`src/rtl/board_pkg.sv`:
```
// Shared board definitions: default geometry, cell encodings and the
// selector FSM state type used by board readers.
package board_pkg;

   localparam int CELL_W    = 8;
   localparam int NUM_CELLS = 9;

   localparam logic [CELL_W-1:0] EMPTY = 8'h00;
   localparam logic [CELL_W-1:0] X     = 8'h01;
   localparam logic [CELL_W-1:0] O     = 8'h02;

   typedef enum logic [1:0] {
      IDLE  = 2'd0,
      SCAN  = 2'd1,
      DRAIN = 2'd2
   } state_t;

endpackage

```
`src/rtl/board_out_slice.sv`:
```
// Valid/ready output register holding one cell word and its index.
// Loads whenever the register is empty or being drained this cycle.
module board_out_slice #(
   parameter int WIDTH = 8,
   parameter int SEL_W = 4
) (
   input  logic             clk,
   input  logic             rst,
   input  logic             load_req,
   input  logic [WIDTH-1:0] in_data,
   input  logic [SEL_W-1:0] in_idx,
   input  logic             out_ready,
   output logic             load_en,
   output logic [WIDTH-1:0] out_data,
   output logic [SEL_W-1:0] out_idx,
   output logic             out_valid
);

   assign load_en = !out_valid || out_ready;

   // With no request the word and index are kept; only valid drops.
   always_ff @(posedge clk or posedge rst) begin
      if (rst) begin
         out_data  <= '0;
         out_idx   <= '0;
         out_valid <= 1'b0;
      end else if (load_en) begin
         out_valid <= load_req;
         if (load_req) begin
            out_data <= in_data;
            out_idx  <= in_idx;
         end
      end
   end

endmodule

```
`src/rtl/board_cell_sel.sv`:
```
// Board cell selector: direct indexed reads or an autonomous in-order
// sweep of all cells, presented through a valid/ready output register.
module board_cell_sel
   import board_pkg::*;
#(
   parameter int WIDTH  = CELL_W,
   parameter int NUM_IN = NUM_CELLS,
   parameter int SEL_W  = 4
) (
   input  logic                    clk,
   input  logic                    rst,
   input  logic [NUM_IN*WIDTH-1:0] in_flat,
   input  logic                    mode,
   input  logic [SEL_W-1:0]        sel,
   input  logic                    sel_valid,
   input  logic                    scan_start,
   output logic [WIDTH-1:0]        out_data,
   output logic [SEL_W-1:0]        out_idx,
   output logic                    out_valid,
   input  logic                    out_ready,
   output logic                    busy,
   output logic                    scan_done,
   output logic                    sel_err
);

   localparam logic [SEL_W:0]   NUM_IN_W = (SEL_W+1)'(NUM_IN);
   localparam logic [SEL_W-1:0] LAST_IDX = SEL_W'(NUM_IN - 1);

   state_t           state_reg;
   logic [SEL_W-1:0] idx_reg;
   logic [WIDTH-1:0] cells [NUM_IN];
   logic [SEL_W-1:0] rd_idx;
   logic [WIDTH-1:0] rd_data;
   logic             load_req;
   logic             load_en;
   logic             sel_ok;

   genvar gi;
   generate
      for (gi = 0; gi < NUM_IN; gi++) begin : g_cells
         assign cells[gi] = in_flat[gi*WIDTH +: WIDTH];
      end
   endgenerate

   assign sel_ok = ({1'b0, sel} < NUM_IN_W);

   always_comb begin
      rd_idx   = (state_reg == SCAN) ? idx_reg : sel;
      load_req = 1'b0;
      if (state_reg == SCAN)
         load_req = 1'b1;
      else if (state_reg == IDLE && !mode && sel_valid && sel_ok)
         load_req = 1'b1;
      rd_data = '0;
      for (int k = 0; k < NUM_IN; k++)
         if (rd_idx == SEL_W'(k))
            rd_data = cells[k];
   end

   board_out_slice #(
      .WIDTH (WIDTH),
      .SEL_W (SEL_W)
   ) u_out (
      .clk       (clk),
      .rst       (rst),
      .load_req  (load_req),
      .in_data   (rd_data),
      .in_idx    (rd_idx),
      .out_ready (out_ready),
      .load_en   (load_en),
      .out_data  (out_data),
      .out_idx   (out_idx),
      .out_valid (out_valid)
   );

   always_ff @(posedge clk or posedge rst) begin
      if (rst) begin
         state_reg <= IDLE;
         idx_reg   <= '0;
         busy      <= 1'b0;
         scan_done <= 1'b0;
         sel_err   <= 1'b0;
      end else begin
         scan_done <= 1'b0;
         sel_err   <= 1'b0;
         case (state_reg)
            IDLE: begin
               if (mode && scan_start) begin
                  state_reg <= SCAN;
                  idx_reg   <= '0;
                  busy      <= 1'b1;
               end else if (!mode && sel_valid && !sel_ok) begin
                  sel_err <= 1'b1;
               end
            end
            SCAN: begin
               if (load_en) begin
                  if (idx_reg == LAST_IDX)
                     state_reg <= DRAIN;
                  else
                     idx_reg <= idx_reg + 1'b1;
               end
            end
            DRAIN: begin
               if (out_valid && out_ready) begin
                  state_reg <= IDLE;
                  busy      <= 1'b0;
                  scan_done <= 1'b1;
               end
            end
            default: state_reg <= IDLE;
         endcase
      end
   end

endmodule

```
`config.mk`:
```
export PLATFORM = asap7
export DESIGN_NAME = board_cell_sel
export DESIGN_NICKNAME = d
export VERILOG_FILES = /design/src/rtl/board_pkg.sv /design/src/rtl/board_out_slice.sv /design/src/rtl/board_cell_sel.sv
export SDC_FILE = /design/constraint.sdc
export NUM_CORES = 1
export LEC_CHECK = 0
export ABC_AREA = 1
export BUFFER_PORTS_ARGS = -buffer_cell BUFx2_ASAP7_75t_R
export CORE_ASPECT_RATIO = 1.2
export CORE_UTILIZATION = 55
export CORNER = WC
export CTS_BUF_LIST = BUFx4_ASAP7_75t_R BUFx8_ASAP7_75t_R BUFx16f_ASAP7_75t_R
export DETAILED_ROUTE_END_ITERATION = 8
export PLACE_DENSITY_LB_ADDON = 0.3
export SYNTH_ARGS = -nofsm -noshare
export SYNTH_HDL_FRONTEND = slang
export SYNTH_HIERARCHICAL = 1
export SYNTH_MINIMUM_KEEP_SIZE = 0
export SYNTH_SLANG_ARGS = --single-unit
```
`constraint.sdc`:
```
# times in ps, capacitances in fF
create_clock -name clk -period 730 [get_ports clk]
set_clock_uncertainty 5 [all_clocks]
set_input_delay 73 -clock clk [delete_from_list [all_inputs] [get_ports clk]]
set_output_delay 73 -clock clk [all_outputs]
set_load 1 [all_outputs]
```
==> results of run 1 <==
==> cell type report <==
class,instances,area (µm²),area share (%)
clock buffers,3,0.306,0.725
clock inverters,1,0.0729,0.173
inverters,84,3.75,8.87
multi-input cells,175,19.8,47.0
flip-flops and latches,22,8.34,19.8
well taps,62,1.81,4.28
tie cells,22,0.962,2.28
repair buffers,98,7.14,16.9
==> worst max path at each step <==
stage | start | end | slack (ps) | depth (start not counted)
final | state_reg[1] | u_out/out_data[5] | 136 | 9
after global routing | state_reg[1] | u_out/out_data[5] | 116 | 9
after CTS | state_reg[1] | u_out/out_data[7] | 141 | 9
after detailed placement | state_reg[1] | u_out/out_data[7] | 144 | 9
after global placement | state_reg[1] | u_out/out_data[5] | 152 | 9
after floorplan | state_reg[0] | u_out/out_data[5] | 241 | 10
==> cells by family (layout without fill, tap and decap cells) <==
group	count (synthesis)	after routing	synth area share, %
buffers and inverters	93	186	15.0
AOI/OAI and AO/OA	81	81	29.8
other	2	22	0.263
xor gates and xnor gates	1	1	0.482
DFF	22	22	25.1
and+or+nand+nor	93	93	29.4
==> per-stage QoR <==
step	utilization (%)	hold WS (ps)	instance area (µm²)	setup slack (ps)	std cells
CTS	71.9	16.0	42.2	141	467
global route	71.9	18.4	42.2	116	467
detailed placement	71.2	79.8	41.8	144	463
finish	71.9	14.8	42.2	136	467
global placement	71.2	78.6	41.8	152	463
floorplan	-	69.5	34.1	241	312
==> cells in the final DEF, fill, tap and decap left out, drive strengths merged, types with 6 or more instances in the layout <==
cell type	n
BUF	101
INV	85
OAI21	48
NAND2	32
NOR2	24
DFFASRHQN	22
TIEHI	22
OAI22	16
AND3	14
NAND3	11
AO21	8
AOI22	6
==> critical path, delay by kind of cell, from the launching register on <==
family	cells	cell delay, ps
buffers and inverters	2	77
AO/OA/AOI/OAI	3	97
flip-flops	1	144
AND/OR/NAND/NOR	4	236
==> routing by layer <==
metal  wire, µm  vias to the layer above
M1            -                     1124
M2          208                     1381
M3          342                      171
M4           82                       52
M5           70                        0
M6            0                        0
M7            0                        -
==> power groups by stage <==
stage	registers, W	clock network [W]	logic, W
2_1_floorplan	0.0000500	0	0.000194
3_3_place_gp	0.0000517	0	0.000212
3_5_place_dp	0.0000519	0	0.000214
4_1_cts	0.0000512	0.0000149	0.000215
5_1_grt	0.0000518	0.0000154	0.000225
6_report	0.0000512	0.0000147	0.000214
==> metrics.md, run 1 <==
| Metric | Value |
|---|---|
| Status | finished clean |
| Internal power | 0.000128 W |
| Number of fill cells | 347 |
| Area Overhead vs Synth | 27.0% |
| Core area | 58.8 µm² |
| Clock tree sinks | 22 |
| Worst skew pair latency | 76 ps |
| DRC violations left | 0 |
| Worst VDD drop | 0.00171 V |
| Ranking of synthesized cells by area | DFFASRHQNx1, OAI21x1, INVx1, OAI22x1, NAND2x1 |
| M3 usage | 18.6% |
| Largest area contributor in the netlist | DFFASRHQNx1 |
| Max Slew Vio Count | 0 |
| First-pass GRT wire length | 1.15 mm |
| Port Buffers | 97 |
| Reg clk slew, reported paths | 37 ps |
| Rows | 31 |
| CTS tree | done |
| Critical Path Source Type | flop |
| Switching share of power | 54.3% |
| Worst R2R End | u_out/out_data[5] |
| Unique masters post-synth | 27 |
| Worst r2r src | state_reg[1] |
| Gate Count Post-Synth | 292 |
| Antenna viol nets, final | 0 |
| Number of flip-flops under the largest register name | 8 |
| Final setup fails | 0 |
| Total track usage | 9.35% |
| Most used routing layer | M3 |
| Final HPWL DP | 638 µm |
| Initial drt markers | 42 |
| CP max-delay cell | DFFASRHQNx1 |
| Slew headroom | 40.9% |
| Worst-path fanout max | 12 |
| Drt pass-1 iters | 4 |
| Die Ht | 10.5 µm |
| Hold Buf Count CTS | 0 |
| CP Cell Sequence | NAND2x2 > OAI21x1 > NOR2x1 > NAND2x1 > INVx1 > AOI22x1 > NAND3x1 > INVx1 > OAI21x1 |
| PwrDens | 6630 nW/µm² |
| Diode count | 0 |
| Yosys top cell area share | 25.1% |
| Proportion of layout cells with a drive suffix above 1 | 29.4% |
| Routed vias | 2728 |
| FFs w/ async S/R, synth | 100% |
| I/O pin cnt | 98 |
| Maximum number of pins on one net before global-route repair | 14 |
| Initial Util | 56.6% |
| Vias per cell | 5.84 |
| Comb power frac | 76.4% |
| Fraction of the yosys area taken by sequential cells | 25.1% |
| Syn avg cell area | 0.114 µm² |
| M4 usage | 3.81% |
| Root Buffer | BUFx4 |
| Post-cts sizing count | 0 |
| Global route total overflow | 0 |
| Worst Tran Pin Value | 189 ps |
| Setup bufs post-CTS | 0 |
| Clk pwr share | 5.3% |
| R2r worst-path depth | 9 |
| FF-to-FF setup slack | 136 ps |
| Leakage | 401 nW |
| CP arrival | 633 ps |
| Number of CTS-inserted buffers | 3 |
| PnR Total Power | 0.000280 W |
| CP endpoint kind | flop |
| Most frequent cells after synthesis | INVx1, OAI21x1, NAND2x1 |
| WP data required | 769 ps |
| Die area | 95.6 µm² |
| RSZ-0062 raised after global routing | false |
| F_max | 1680 MHz |
| DRT Wirelength | 704 µm |
| Number of global-route vias before repair | 2781 |
| Die width | 9.10 µm |
| Top FF cell, synth | DFFASRHQNx1 |
| YS warnings | 33 |
| H-tree levels | 1 |
| Flop pwr share | 18.3% |
| Min cycle time layout | 594 ps |
| Setup TNS | 0 ps |
| Top-count cell post-synth | INVx1 |
| Cell area after synthesis | 33.2 µm² |
| M2 usage | 17.2% |
| #FFs+latches synth | 22 |
| Slowest cell delay on critical path | 144 ps |
| Crit share post-route | 81.4% |
| Drt wl/cell | 1.51 µm |
| Worst-case clock buffer depth | 2 |
| Hold Path Class | input port to asynchronous set/reset pin |
| Max-Cap Viols | 0 |
| Net Sw Power | 0.000152 W |
| Final Wtd Congestion | 0.528 |
| # nets final | 488 |
| Type of the worst setup path | flop to flop |
| Final hold violations | 0 |
Power figures use the tool's default switching activity.
==> run 2, diff against run 1 <==
--- a/config.mk
+++ b/config.mk
@@ -8,7 +8,7 @@
 export ABC_AREA = 1
 export BUFFER_PORTS_ARGS = -buffer_cell BUFx2_ASAP7_75t_R
 export CORE_ASPECT_RATIO = 1.2
-export CORE_UTILIZATION = 55
+export CORE_UTILIZATION = 51
 export CORNER = WC
 export CTS_BUF_LIST = BUFx4_ASAP7_75t_R BUFx8_ASAP7_75t_R BUFx16f_ASAP7_75t_R
 export DETAILED_ROUTE_END_ITERATION = 8
==> constraint.sdc (replaced) <==
# times in ps, capacitances in fF
create_clock -name clk -period 610 [get_ports clk]
set_clock_uncertainty 5 [all_clocks]
set_input_delay 61 -clock clk [delete_from_list [all_inputs] [get_ports clk]]
set_output_delay 61 -clock clk [all_outputs]
set_load 1 [all_outputs]
==> metrics.md, run 2 (synthesis gave the netlist of run 1 again) <==
| Metric | Value |
|---|---|
| F_max | 1760 MHz |
| Final Wtd Congestion | 0.544 |
| Final setup fails | 0 |
| CTS tree | done |
| Hold Path Class | input port to asynchronous set/reset pin |
| Routed vias | 2741 |
| Setup TNS | 0 ps |
| Initial drt markers | 30 |
| Setup bufs post-CTS | 0 |
| I/O pin cnt | 98 |
| # nets final | 489 |
| Number of CTS-inserted buffers | 3 |
| CP arrival | 605 ps |
| Worst VDD drop | 0.00210 V |
| Worst hold slack | 4.79 ps |
| Maximum number of pins on one net before global-route repair | 14 |
| Final hold violations | 0 |
| RSZ-0062 raised after global routing | false |
| Switching share of power | 53.6% |
| First-pass GRT wire length | 1.19 mm |
| Rows | 32 |
| Diode count | 0 |
| CP max-delay cell | DFFASRHQNx1 |
| DRT Wirelength | 719 µm |
| Buf/Inv on CP | 2 |
| Reg clk slew, reported paths | 35 ps |
| Proportion of layout cells with a drive suffix above 1 | 29.6% |
| Layout Utilization | 66.9% |
| Vias per cell | 5.83 |
| Comb power frac | 75.8% |
| FF-to-FF setup slack | 42 ps |
| Post-cts sizing count | 0 |
| Global route total overflow | 0 |
| Area Overhead vs Synth | 27.7% |
| Die Ht | 10.8 µm |
| Number of fill cells | 356 |
| PwrDens | 8000 nW/µm² |
| Worst R2R End | u_out/out_data[3] |
| Flop pwr share | 18.0% |
| Status | finished clean |
| Max-Cap Viols | 0 |
| Most used cell, CP | OAI21x1 |
| Worst skew pair latency | 75 ps |
| Leakage | 404 nW |
| Total track usage | 8.83% |
| Worst-case clock buffer depth | 2 |
| Number of global-route vias before repair | 2821 |
| Internal power | 0.000157 W |
| Worst-path fanout max | 12 |
| DRC violations left | 0 |
| CP top delay family | simple AND/OR/NAND/NOR gates |
| WP data required | 647 ps |
| Antenna viol nets, final | 0 |
| Clk pwr share | 6.2% |
| Initial Util | 52.4% |
| Max Slew Vio Count | 0 |
| Fin area | 42.5 µm² |
| CP endpoint kind | flop |
| Slew headroom | 39.5% |
| Port Buffers | 97 |
| Slowest cell delay on critical path | 143 ps |
| H-tree levels | 1 |
| Critical Path Source Type | flop |
| Drt wl/cell | 1.53 µm |
| CP Cell Sequence | NAND2x2 > OAI21x1 > NOR2x1 > BUFx2 > NAND2x1 > OAI21x1 > NOR3x1 > OAI21x1 > INVx1 > OAI21x1 |
| Clock tree sinks | 22 |
| Die area | 102 µm² |
| Drt pass-1 iters | 4 |
| Die width | 9.37 µm |
| Worst r2r src | state_reg[1] |
| Number of flip-flops under the largest register name | 8 |
| Final HPWL DP | 651 µm |
| Core area | 63.5 µm² |
| Root Buffer | BUFx4 |
| Min cycle time layout | 568 ps |
| Commonest non-fill, non-tap cell in the layout | BUFx2 |
| Crit share post-route | 93.2% |
| Net Sw Power | 0.000182 W |
| R2r worst-path depth | 10 |
| Type of the worst setup path | flop to flop |
| PnR Total Power | 0.000340 W |
| Placed inst area | 42.0 µm² |
| Hold Buf Count CTS | 0 |
| Worst Tran Pin Value | 194 ps |
| Most frequent cells in the layout | BUFx2, INVx1, OAI21x1 |
[run 2: cell types whose count changed in the layout (fill, tap and decap cells not counted)]
cell   previous run  this run
BUFx8             0         1
INVx3             3         2
BUFx2            98        99
[run 2: how the worst max path moves through the flow]
stage,from,to,slack [ps],depth (start not counted)
floorplan,state_reg[0],u_out/out_data[5],121,10
global placement,state_reg[1],u_out/out_data[7],60,9
detailed placement,state_reg[1],u_out/out_data[7],46,9
CTS,state_reg[1],u_out/out_data[7],45,9
global route,state_reg[1],u_out/out_data[7],26,9
finish,state_reg[1],u_out/out_data[3],42,10
[run 2: metal layers]
| metal | wire length, µm | vias up | track usage, % |
|---|---|---|---|
| M6 | 0 | 0 | 0 |
| M7 | 0 | - | 0 |
| M2 | 232 | 1395 | 16.6 |
| M5 | 59 | 0 | 4.90 |
| M3 | 354 | 166 | 18.3 |
| M4 | 73 | 54 | 3.30 |
| M1 | - | 1126 | - |
[run 2: power groups by stage]
| stage | clock network (W) | logic [W] | registers, W |
|---|---|---|---|
| CTS | 0.0000211 | 0.000258 | 0.0000613 |
| floorplan | 0 | 0.000232 | 0.0000598 |
| global placement | 0 | 0.000255 | 0.0000618 |
| global route | 0.0000221 | 0.000271 | 0.0000621 |
| finish | 0.0000211 | 0.000257 | 0.0000612 |
| detailed placement | 0 | 0.000257 | 0.0000623 |
[run 2: area by class of cell]
cell class	instances	area (µm²)	share of cell area [%]
Tap cell	64	1.87	4.40
Sequential cell	22	8.34	19.6
Tie cell	22	0.962	2.27
Multi-Input combinational cell	175	19.8	46.7
Inverter	84	3.75	8.83
Timing Repair Buffer	99	7.22	17.0
Clock buffer	4	0.481	1.13
[run 2: worst reg2reg max path: cells and delay by family (launching register included)]
kind                   cells  stage delay, ps
buffers and inverters      2              88
AOI/OAI and AO/OA          4             123
DFF                        1             143
and+or+nand+nor            4             178
[run 2: metrics by stage]
step | setup slack (ps) | cells
global route | 25.9 | 470
CTS | 45.1 | 470
floorplan | 121 | 312
detailed placement | 46.3 | 466
finish | 41.7 | 470
global placement | 59.5 | 466
==> run 3, diff against run 2 <==
--- a/config.mk
+++ b/config.mk
@@ -13,6 +13,8 @@
 export CTS_BUF_LIST = BUFx4_ASAP7_75t_R BUFx8_ASAP7_75t_R BUFx16f_ASAP7_75t_R
 export DETAILED_ROUTE_END_ITERATION = 8
 export PLACE_DENSITY_LB_ADDON = 0.3
+export RECOVER_POWER = 100
+export SLEW_MARGIN = 25
 export SYNTH_ARGS = -nofsm -noshare
 export SYNTH_HDL_FRONTEND = slang
 export SYNTH_HIERARCHICAL = 1
==> metrics.md, run 3 (synthesis gave the netlist of run 1 again) <==
| Metric | Value |
|---|---|
| Status | finished clean |
| Port Buffers | 97 |
| Hold Buf Count CTS | 0 |
| Total track usage | 8.83% |
| CP endpoint kind | flop |
| Rows | 32 |
| Number of global-route vias before repair | 2821 |
| First-pass GRT wire length | 1.19 mm |
| CP max-delay cell | DFFASRHQNx1 |
| Setup bufs post-CTS | 0 |
| Critical Path Source Type | flop |
| PwrDens | 8000 nW/µm² |
| Final setup fails | 0 |
| Number of fill cells | 358 |
| Final HPWL DP | 651 µm |
| Vias per cell | 5.74 |
| CP arrival | 605 ps |
| Worst skew pair latency | 75 ps |
| Worst-path fanout max | 12 |
| Setup TNS | 0 ps |
| Proportion of layout cells with a drive suffix above 1 | 29.1% |
| Routed M3 length | 354 µm |
| Area Overhead vs Synth | 27.5% |
| Drt wl/cell | 1.52 µm |
| Slew headroom | 28.8% |
| Number of CTS-inserted buffers | 3 |
| Max Slew Vio Count | 0 |
| Die area | 102 µm² |
| Drt pass-1 iters | 4 |
| Core area | 63.5 µm² |
| Number of flip-flops under the largest register name | 8 |
| RSZ-0062 raised after global routing | false |
| Antenna viol nets, final | 0 |
| Most used cell, CP | OAI21x1 |
| Final hold violations | 0 |
| Global route total overflow | 0 |
| Worst Tran Pin Value | 228 ps |
| CP top delay family | simple AND/OR/NAND/NOR gates |
| M2 Wirelength | 227 µm |
| I/O pin cnt | 98 |
| Type of the worst setup path | flop to flop |
| Die Ht | 10.8 µm |
| H-tree levels | 1 |
| # nets final | 489 |
| DRT Wirelength | 715 µm |
| Diode count | 0 |
| Worst-case clock buffer depth | 2 |
| WP data required | 647 ps |
| Leakage | 403 nW |
| Maximum number of pins on one net before global-route repair | 14 |
| CTS tree | done |
| Most frequent cells in the layout | BUFx2, INVx1, OAI21x1 |
| Final Wtd Congestion | 0.544 |
| R2r worst-path depth | 10 |
| Layout Utilization | 66.8% |
| Hold Path Class | input port to asynchronous set/reset pin |
| Crit share post-route | 93.2% |
| Initial drt markers | 29 |
| CP Cell Sequence | NAND2x2 > OAI21x1 > NOR2x1 > BUFx2 > NAND2x1 > OAI21x1 > NOR3x1 > OAI21x1 > INVx1 > OAI21x1 |
| Worst path depth | 10 |
| Clock tree sinks | 22 |
| Highest routed layer | M5 |
| Reg clk slew, reported paths | 35 ps |
| Post-cts sizing count | 0 |
| Min cycle time layout | 569 ps |
| Die width | 9.37 µm |
| Routed vias | 2696 |
| DRC violations left | 0 |
| Buf/Inv on CP | 2 |
| Commonest non-fill, non-tap cell in the layout | BUFx2 |
| Worst hold slack | 4.69 ps |
| Root Buffer | BUFx4 |
| M4 wire len | 74 µm |
| Max-Cap Viols | 0 |
| Slowest cell delay on critical path | 143 ps |
| Worst VDD drop | 0.00211 V |
| Initial Util | 52.4% |
| F_max | 1760 MHz |
run 3: per-layer routing:
layer | GRT usage [%] | up-vias
M1 | - | 1126
M2 | 16.6 | 1361
M3 | 18.3 | 153
M4 | 3.30 | 56
M5 | 4.90 | 0
M6 | 0 | 0
M7 | 0 | -
run 3: power by group:
group | internal (W) | total [W] | switching [W] | leakage [nW]
registers | 0.0000509 | 0.0000609 | 0.00000999 | 49.0
logic | 0.0000950 | 0.000257 | 0.000162 | 345
clock network | 0.0000113 | 0.0000211 | 0.00000982 | 8.25
run 3: worst paths after layout:
check                              from                 to  slack [ps]
max reg2reg                state_reg[1]  u_out/out_data[3]          41
min                                 rst         idx_reg[1]           5
min reg2reg                        busy               busy          78
min in group clk              out_ready          scan_done          18
max in group asynchronous           rst   u_out/out_idx[1]         541
max                        state_reg[1]  u_out/out_data[3]          41
run 3: final cells by class:
cell class	instances	area (µm²)	share of cell area, %
flip-flops and latches	22	8.34	19.7
repair buffers	99	7.22	17.0
multi-input cells	175	19.8	46.7
inverters	84	3.73	8.81
well taps	64	1.87	4.40
tie cells	22	0.962	2.27
clock buffers	4	0.481	1.14
run 3: stage by stage:
step                      power, W  setup slack [ps]  instance area [µm²]  instances
after floorplan           0.000292               121                 34.1        312
after global placement    0.000317              59.5                 42.0        466
after detailed placement  0.000320              46.3                 42.0        466
after CTS                 0.000340              45.1                 42.5        470
after global routing      0.000355              25.9                 42.4        470
final                     0.000339              41.4                 42.4        470
